<file path="src/rtl/mips_bus_arbiter.sv">
// Round-robin arbiter that puts N_CH requesters onto one Avalon-style
// memory bus. It runs one transfer at a time, with an optional abort
// when the slave stalls for too long.
//
//   state  | meaning
//   -------+-----------------------------------------------------------
//   S_IDLE | no transfer outstanding; grant is combinational from req_valid
//   S_BUS  | latched transfer on the bus, waiting for waitrequest low
module mips_bus_arbiter #(
  parameter int N_CH    = 2,
  parameter int AW      = 32,
  parameter int DW      = 32,
  parameter int TIMEOUT = 0
) (
  input  logic                     clk,
  input  logic                     reset,
  input  logic [N_CH-1:0]          req_valid,
  input  logic [N_CH-1:0]          req_write,
  input  logic [N_CH*AW-1:0]       req_addr,
  input  logic [N_CH*DW-1:0]       req_wdata,
  input  logic [N_CH*(DW/8)-1:0]   req_be,
  output logic [N_CH-1:0]          req_ready,
  output logic [N_CH-1:0]          rsp_valid,
  output logic [DW-1:0]            rsp_rdata,
  output logic                     rsp_err,
  output logic [AW-1:0]            address,
  output logic                     read,
  output logic                     write,
  output logic [DW-1:0]            writedata,
  output logic [DW/8-1:0]          byteenable,
  input  logic                     waitrequest,
  input  logic [DW-1:0]            readdata,
  output logic                     busy
);

  localparam int BE = DW / 8;
  localparam int LW = (N_CH > 1) ? $clog2(N_CH) : 1;
  localparam int CW = (TIMEOUT > 1) ? $clog2(TIMEOUT) : 1;

  typedef enum logic {S_IDLE, S_BUS} state_t;

  state_t          r_state;
  state_t          w_state_nxt;
  logic [LW-1:0]   r_last;
  logic [LW-1:0]   r_gnt;
  logic            r_wr;
  logic [AW-1:0]   r_addr;
  logic [DW-1:0]   r_wdata;
  logic [BE-1:0]   r_be;
  logic [CW-1:0]   r_cnt;
  logic [N_CH-1:0] r_rsp_valid;
  logic            r_rsp_err;
  logic [DW-1:0]   r_rsp_rdata;

  logic            w_found;
  logic [LW-1:0]   w_win;
  logic [LW-1:0]   w_cand;
  int              w_t;
  logic            w_grant;
  logic            w_done;
  logic            w_abort;

  // Rotating-priority search starting just after the last granted channel.
  // With N_CH=1 this always lands on channel 0.
  always_comb begin
    w_found = 1'b0;
    w_win   = '0;
    w_cand  = '0;
    w_t     = 0;
    for (int k = 1; k <= N_CH; k++) begin
      w_t = int'(r_last) + k;
      if (w_t >= N_CH) w_t = w_t - N_CH;
      w_cand = LW'(w_t);
      if (!w_found && req_valid[w_cand]) begin
        w_found = 1'b1;
        w_win   = w_cand;
      end
    end
  end

  assign w_grant = (r_state == S_IDLE) && w_found;
  assign w_done  = (r_state == S_BUS) && !waitrequest;
  // The counter still runs when TIMEOUT is 0, but its compare is disabled.
  assign w_abort = (TIMEOUT > 0) && (r_state == S_BUS) && waitrequest &&
                   (r_cnt == CW'(TIMEOUT - 1));

  // Next-state logic.
  always_comb begin
    w_state_nxt = r_state;
    case (r_state)
      S_IDLE:  if (w_found) w_state_nxt = S_BUS;
      S_BUS:   if (w_done || w_abort) w_state_nxt = S_IDLE;
      default: w_state_nxt = S_IDLE;
    endcase
  end

  // State register.
  always_ff @(posedge clk or negedge reset) begin
    if (!reset) r_state <= S_IDLE;
    else        r_state <= w_state_nxt;
  end

  // Latch the granted request, run the stall counter and form the one-cycle response.
  always_ff @(posedge clk or negedge reset) begin
    if (!reset) begin
      r_last      <= LW'(N_CH - 1);
      r_gnt       <= '0;
      r_wr        <= 1'b0;
      r_addr      <= '0;
      r_wdata     <= '0;
      r_be        <= '0;
      r_cnt       <= '0;
      r_rsp_valid <= '0;
      r_rsp_err   <= 1'b0;
      r_rsp_rdata <= '0;
    end else begin
      r_rsp_valid <= '0;
      r_rsp_err   <= 1'b0;
      r_rsp_rdata <= '0;
      if (w_grant) begin
        r_gnt   <= w_win;
        r_last  <= w_win;
        r_wr    <= req_write[w_win];
        r_addr  <= req_addr[int'(w_win)*AW +: AW];
        r_wdata <= req_wdata[int'(w_win)*DW +: DW];
        r_be    <= req_be[int'(w_win)*BE +: BE];
        r_cnt   <= '0;
      end else if (w_done) begin
        r_rsp_valid <= N_CH'(1) << r_gnt;
        r_rsp_rdata <= r_wr ? '0 : readdata;
      end else if (w_abort) begin
        r_rsp_valid <= N_CH'(1) << r_gnt;
        r_rsp_err   <= 1'b1;
      end else if (r_state == S_BUS && waitrequest) begin
        r_cnt <= r_cnt + 1'b1;
      end
    end
  end

  // Grant is suppressed while reset is held so every output reads 0 in reset.
  assign req_ready  = (reset && w_grant) ? (N_CH'(1) << w_win) : '0;
  assign rsp_valid  = r_rsp_valid;
  assign rsp_err    = r_rsp_err;
  assign rsp_rdata  = r_rsp_rdata;
  assign busy       = (r_state == S_BUS);
  assign read       = busy && !r_wr;
  assign write      = busy && r_wr;
  assign address    = r_addr;
  assign writedata  = busy ? r_wdata : '0;
  assign byteenable = busy ? r_be : '0;

endmodule
</file>
<file path="config.mk">
export PLATFORM = asap7
export DESIGN_NAME = mips_bus_arbiter
export DESIGN_NICKNAME = d
export VERILOG_FILES = /design/src/rtl/mips_bus_arbiter.sv
export SDC_FILE = /design/constraint.sdc
export NUM_CORES = 1
export LEC_CHECK = 0
export ABC_AREA = 1
export BUFFER_PORTS_ARGS = -buffer_cell BUFx2_ASAP7_75t_R
export CORE_MARGIN = 3
export CORE_UTILIZATION = 25
export CORNER = TC
export DETAILED_ROUTE_END_ITERATION = 16
export GPL_ROUTABILITY_DRIVEN = 0
export PLACE_DENSITY = 0.49
export RECOVER_POWER = 100
export SETUP_SLACK_MARGIN = 50.0
export SYNTH_ARGS = -nofsm -noshare
export SYNTH_HDL_FRONTEND = slang
export SYNTH_SLANG_ARGS = --single-unit
</file>
<file path="constraint.sdc">
# times in ps, capacitances in fF
create_clock -name clk -period 228 [get_ports clk]
set_input_delay 22.8 -clock clk [delete_from_list [all_inputs] [get_ports clk]]
set_output_delay 22.8 -clock clk [all_outputs]
set_load 2 [all_outputs]
</file>
==> run metrics, run 1 <==
M2 WL=roughly 1300 um; Slew @ Worst Pin=around 350 ps; worst setup margin=-43.6 ps; share of layout cells above drive strength 1=0.667; worst slack, placed=-5.32 ps; TritonCTS Sinks=roughly 110; routed wl M4=537 um; RSZ-0062 raised after global routing=true; Max Fclk=3680 MHz; fill count=1551; CP Data Required Time=around 200 ps; area share of the largest cell type after synthesis=0.484; Static Leak=143 nW; Crit path largest cell delay=~71 ps; Switching Share=0.378; Final #Nets=between 1500 and 2000; input/output buffers=281; CTS tree=built; synth warn=1; WP buf/inv=3; GRT Overall Usage=0.0689; Min Hold Slack=3.90 ps; crit-path cells=BUFx10 > BUFx12f > NOR2x1 > BUFx3; die width=around 24 um; Clock power frac=0.109; # IOs=around 280; total grt overflow=0; worst-path maximum fanout=7; routed vias=9224; area leader, netlist=DFFASRHQNx1; status=finished, violations left; Max Clock Skew=5.81 ps; Post-synth ARST share=1.00; first-pass GRT wire length=~5000 um; die height=about 24 um; Setup violations, final=around 110; sequential share of the synthesized area=0.484; max_slew headroom=-0.0789; area share of fa/ha/maj cells after synthesis=0; Final Cycle Share=1.19; most frequent cells after synthesis=139 x AOI21x1, 106 x DFFASRHQNx1, 72 x INVx1; Final Critical Period=around 270 ps; CTS buffer count=9; CTS H-tree lvls=3; Total Routed Length=about 3700 um; max_cap viols=0; internal power=~1.9 mW; area delta synth->final=106%; post-synthesis xor/xnor area fraction=0; Crit. End Element=output port; DR pass1 iterations=4; largest family of logic cells by synthesized area=simple AND/OR/NAND/NOR gates; count leader, synth=AOI21x1; clock buffer depth=2; Gate Count Post-Synth=slightly below 600; WS Path Type=flip-flop to output port; CTS clk-pin slew, worst paths=34 ps; largest net degree at the start of global routing=60; FP Rows=66; number of diodes=0; #FFs+latches synth=106; DRC viols=0; pwr dens=between 15000 and 20000 mW/mm^2; P_sw=between 1 and 1.5 mW; Mapped Area=slightly above 80 um^2; CTS root buf=BUFx4; WP data arrival=249 ps; sequential power share=0.292; Final Hold Fails=0; worst skew pair latency=~70 ps; initial DRC count=93; complex-gate fraction of the synthesized area=0.202; die area=587 um^2; max-slew violation count=30; post-synthesis simple-gate area fraction=0.225; Final ANT Viol Nets=0; Worst Hold Class=input port to flip-flop; Avg Synthesized Cell Area=approximately 0.14 um^2; vias per cell=approximately 5.6; initial core utilization=0.256; Std-Cell Core Area=324 um^2; peak supply drop=approximately 4.5 mV; CP max-delay cell=DFFASRHQNx1; cell family with most CP delay=buffers and inverters; Routed M3 length=1590 um; HPWL after detailed placement=2390 um; failing checks=max-slew violations, negative setup slack; vias in the first global route=~7800; wire length per cell=roughly 2.3 um; most used flip-flop cell after synthesis=DFFASRHQNx1; Logic pwr share=0.599; top cells by area, synth=DFFASRHQNx1 48%, AOI21x1 20%, NAND2x1 7.4%, AND2x2 7.3%, NOR2x1 3.9%; Yosys cell types=18; startpoint types=flip-flop
-- layout by cell type (no fill, tap or decap) --
| cell type | n |
|---|---|
| INVx6 | 1 |
| NAND2x1 | 33 |
| DFFASRHQNx1 | 106 |
| BUFx6f | 56 |
| CKINVDCx5p33 | 2 |
| BUFx8 | 1 |
| INVx5 | 2 |
| OAI21x1 | 4 |
| BUFx4 | 9 |
| BUFx24 | 2 |
| AND3x1 | 34 |
| AND2x2 | 31 |
| TIEHIx1 | 106 |
| BUFx2 | 661 |
| INVx4 | 1 |
| BUFx10 | 2 |
| BUFx3 | 91 |
| NAND2x2 | 37 |
| AND3x4 | 2 |
| AND2x6 | 2 |
| AND2x4 | 39 |
| BUFx4f | 1 |
| TIELOx1 | 1 |
| NOR2x1 | 6 |
| NOR2x2 | 31 |
| INVx3 | 1 |
| AOI21x1 | 139 |
| AO21x1 | 1 |
| BUFx16f | 6 |
| INVx1 | 71 |
| BUFx12f | 26 |
-- timing repair --
action | CTS | global route
gates cloned | 28 | 1
pin swaps | 5 | 2
hold buffers | 230 | 254
setup buffers | 22 | 4
gates resized for setup | 288 | 16
endpoints found under the hold margin | 208 | 101
endpoints found under the setup margin | 211 | 211
-- power groups by stage --
| stage | logic, mW | clock network, mW | registers, mW |
|---|---|---|---|
| floorplan | 0.786 | 0 | 0.836 |
| global placement | 1.14 | 0 | 0.854 |
| detailed placement | 1.14 | 0 | 0.855 |
| CTS | 1.72 | 0.338 | 0.882 |
| global route | 1.90 | 0.352 | 0.895 |
| finish | 1.81 | 0.329 | 0.882 |
-- tightest hold or removal path: stages --
cell	delay, ps
BUFx2	15
BUFx2	17
BUFx2	17
NAND2x1	12
AOI21x1	10
-- path summary, 6_finish.rpt --
kind | startpoint | cells past startpoint | end | slack [ps]
setup / recovery | busy$_DFF_PN0_ | 4 | writedata[28] | -44
hold / removal | req_wdata[36] | 5 | r_wdata[4]$_DFFE_PN0P_ | 4
setup reg to reg | busy$_DFF_PN0_ | 9 | address[22]$_DFFE_PN0P_ | -29
hold reg to reg | r_gnt$_DFFE_PN0P_ | 1 | r_gnt$_DFFE_PN0P_ | 60
max in group asynchronous | reset | 5 | rsp_valid[0]$_DFF_PN0_ | 62
min in group asynchronous | reset | 5 | r_last$_DFFE_PN1P_ | 20
-- registers in the layout, indices dropped and copies added (netlist names) --
signal and cells:
address 32, busy 1, r_be 4, r_gnt 1, r_last 1, r_wdata 32, r_wr 1, rsp_rdata 32
rsp_valid 2
-- metal layers --
metal | up-vias | track usage
M2 | 4882 | 0.135
M3 | 624 | 0.116
M1 | 3541 | -
M7 | - | 0
M4 | 173 | 0.0524
M6 | 0 | 0
M5 | 4 | 0.0409
-- layout make-up --
class | instances | area, um^2 | area share
clock buffer | 11 | 1.30 | 0.00760
clock inverter | 5 | 0.933 | 0.00547
inverter | 73 | 3.30 | 0.0193
multi-input combinational | 359 | 42.2 | 0.247
sequential | 106 | 40.2 | 0.235
tap | 132 | 3.85 | 0.0225
tie | 107 | 4.68 | 0.0274
timing repair buffer | 844 | 74.3 | 0.435
-- cells by family (layout without fill, tap and decap cells) --
family | count (synthesis) | after routing
and+or+nand+nor | 213 | 215
AOI/OAI and AO/OA | 144 | 144
buffers and inverters | 114 | 933
DFF | 106 | 106
other | 2 | 107
-- metrics by stage --
step	cell area (um^2)	TNS (ps)	total power, mW	cells	utilization
after floorplan	90.3	0	1.62	684	-
after CTS	151	-2551	2.94	1378	0.466
after global placement	114	-0.312	1.99	1082	0.352
after global routing	171	-3785	3.14	1637	0.526
final	171	-2768	3.02	1637	0.526
after detailed placement	114	-87.1	1.99	1082	0.352
Note: power is estimated with default switching activity, not from simulation.
==> inputs of run 2 (changes only) <==
BUFFER_PORTS_ARGS = -buffer_cell BUFx4_ASAP7_75t_R   (was -buffer_cell BUFx2_ASAP7_75t_R)
==> run metrics, run 2 (same netlist as run 1, synthesis figures left out) <==
initial core utilization=0.256 (unchanged); WP data arrival=246 ps (-3 ps); die height=24.2 um (unchanged); HPWL after detailed placement=2480 um (+3.9%); worst-path maximum fanout=2 (-5); Std-Cell Core Area=324 um^2 (unchanged); total power=3.05 mW (+0.79%); Total Neg Setup Slack=-3503 ps (-735 ps); CP Data Required Time=205 ps (about the same); routed vias=8505 (-7.8%); CTS clk-pin slew, worst paths=33 ps (about the same); wire length per cell=2.22 um (-2.6%); first-pass GRT wire length=4730 um (-3.0%); Clock power frac=0.096 (-0.013); Static Leak=147 nW (+2.7%); worst setup margin=-40.6 ps (+3.01 ps); # IOs=283 (unchanged); number of diodes=0 (unchanged); largest net degree at the start of global routing=77 (+28%); worst skew pair latency=70 ps (about the same); vias per cell=5.58 (-1.0%); CTS H-tree lvls=3 (unchanged); Final #Nets=1564 (-6.6%); area delta synth->final=104%; crit-path most repeated cell=BUFx6f; sequential power share=0.289 (-0.003); CTS buffer count=9 (unchanged); total grt overflow=0 (unchanged); Setup violations, final=123 (+13%); input/output buffers=281 (unchanged); max_slew headroom=-0.147 (-0.0681); CTS root buf=BUFx4; vias in the first global route=7733 (-1.4%); clock buffer depth=2 (unchanged); max_cap viols=0 (unchanged); max-slew violation count=77 (+160%); Crit. Startpoint=busy$_DFF_PN0_; Switching Share=0.373 (-0.00583); Max Fclk=3720 MHz (+1.1%); Worst Hold Class=input port to flip-flop; CP max-delay cell=DFFASRHQNx1; Hold Startpoint=readdata[22]; Max Clock Skew=5.32 ps (-0.488 ps); most common cell after layout, fill and taps aside=BUFx2; R2R Path Start=busy$_DFF_PN0_; most frequent cells in the layout=371 x BUFx2, 212 x BUFx4, 139 x AOI21x1; GRT Overall Usage=0.0659 (-0.00293); FP Rows=66 (unchanged); DRC viols=0 (unchanged); Slew @ Worst Pin=367 ps (+21.8 ps); P_sw=1.14 mW (-0.77%); Final Hold Fails=0 (unchanged); status=finished, violations left; die width=24.2 um (unchanged); Final ANT Viol Nets=0 (unchanged); DR pass1 iterations=4 (unchanged); Final Critical Period=269 ps (-3.01 ps); WS Path Type=flip-flop to output port; peak supply drop=4.49 mV (-0.68%); Crit. End Element=output port; RSZ-0062 raised after global routing=true; Final Cycle Share=1.18 (-0.0132); failing checks=max-slew violations, negative setup slack; Crit path largest cell delay=68 ps (-3 ps); TritonCTS Sinks=106 (unchanged); initial DRC count=54 (-42%); CTS tree=built; Total Routed Length=3390 um (-9.3%); pwr dens=18000 mW/mm^2 (+1.8%); crit-path cells=BUFx3 > OAI21x1 > BUFx6f > INVx5 > AND3x4 > BUFx6f; Logic pwr share=0.615 (+0.016); startpoint types=flip-flop; internal power=1.91 mW (+1.7%); die area=587 um^2 (unchanged); share of layout cells above drive strength 1=0.645 (-0.0225)
==> run 2: through the flow <==
step / util / instances / setup slack [ps] / hold slack, ps / cell area [um^2]
detailed placement: 0.380 / 1096 / 8.03 / 51.1 / 123
CTS: 0.476 / 1371 / -44.2 / -27.8 / 154
finish: 0.521 / 1525 / -40.6 / 5.62 / 169
global placement: 0.380 / 1096 / 10.3 / 51.0 / 123
global route: 0.521 / 1525 / -51.7 / 0.000139 / 169
floorplan: - / 684 / 14.3 / -3.87 / 90.3
==> run 2: layout make-up <==
cell class	count	area [um^2]
timing repair buffer	735	73.4
clock inverter	6	1.02
fill	1650	155
multi-input combinational	357	41.7
inverter	73	3.30
tap	132	3.85
tie	107	4.68
clock buffer	9	0.919
sequential	106	40.2
==> run 2: critical path: cells and delay by family (launching register included) <==
family / cells / cell delay [ps]
compound gates: 1 / 14
simple gates: 1 / 23
flops: 1 / 68
buf+inv: 4 / 69
==> run 2: timing repair <==
action                                  in CTS  in global routing
cloned                                      13                  8
hold buffers                               229                135
endpoints found under the setup margin     212                213
pin swaps                                    4                 11
resized for setup                          276                 75
hold endpoints to repair                   182                 78
setup buffers                               18                 11
==> run 2: power by group through the flow <==
stage | clock network (mW) | logic (mW) | registers (mW)
CTS | 0.303 | 1.72 | 0.868
detailed placement | 0 | 1.29 | 0.855
global placement | 0 | 1.29 | 0.854
floorplan | 0 | 0.786 | 0.836
finish | 0.294 | 1.87 | 0.880
global route | 0.318 | 1.96 | 0.893
==> run 2: final timing paths <==
path / slack, ps / endpoint / cells after the start
setup / recovery: -41 / req_ready[0] / 6
hold / removal: 6 / rsp_rdata[22]$_DFF_PN0_ / 4
setup reg to reg: -39 / r_be[2]$_DFFE_PN0P_ / 10
hold reg to reg: 62 / r_gnt$_DFFE_PN0P_ / 1
max in group asynchronous: 81 / rsp_rdata[8]$_DFF_PN0_ / 3
min in group asynchronous: 23 / r_wdata[0]$_DFFE_PN0P_ / 3
==> run 2: routing by layer <==
metal	track usage	routed length (um)	up-vias
M1	-	-	3316
M2	0.128	1180	4570
M3	0.110	1420	464
M4	0.0488	479	155
M5	0.0428	314	0
M6	0	0	0
M7	0	0	-
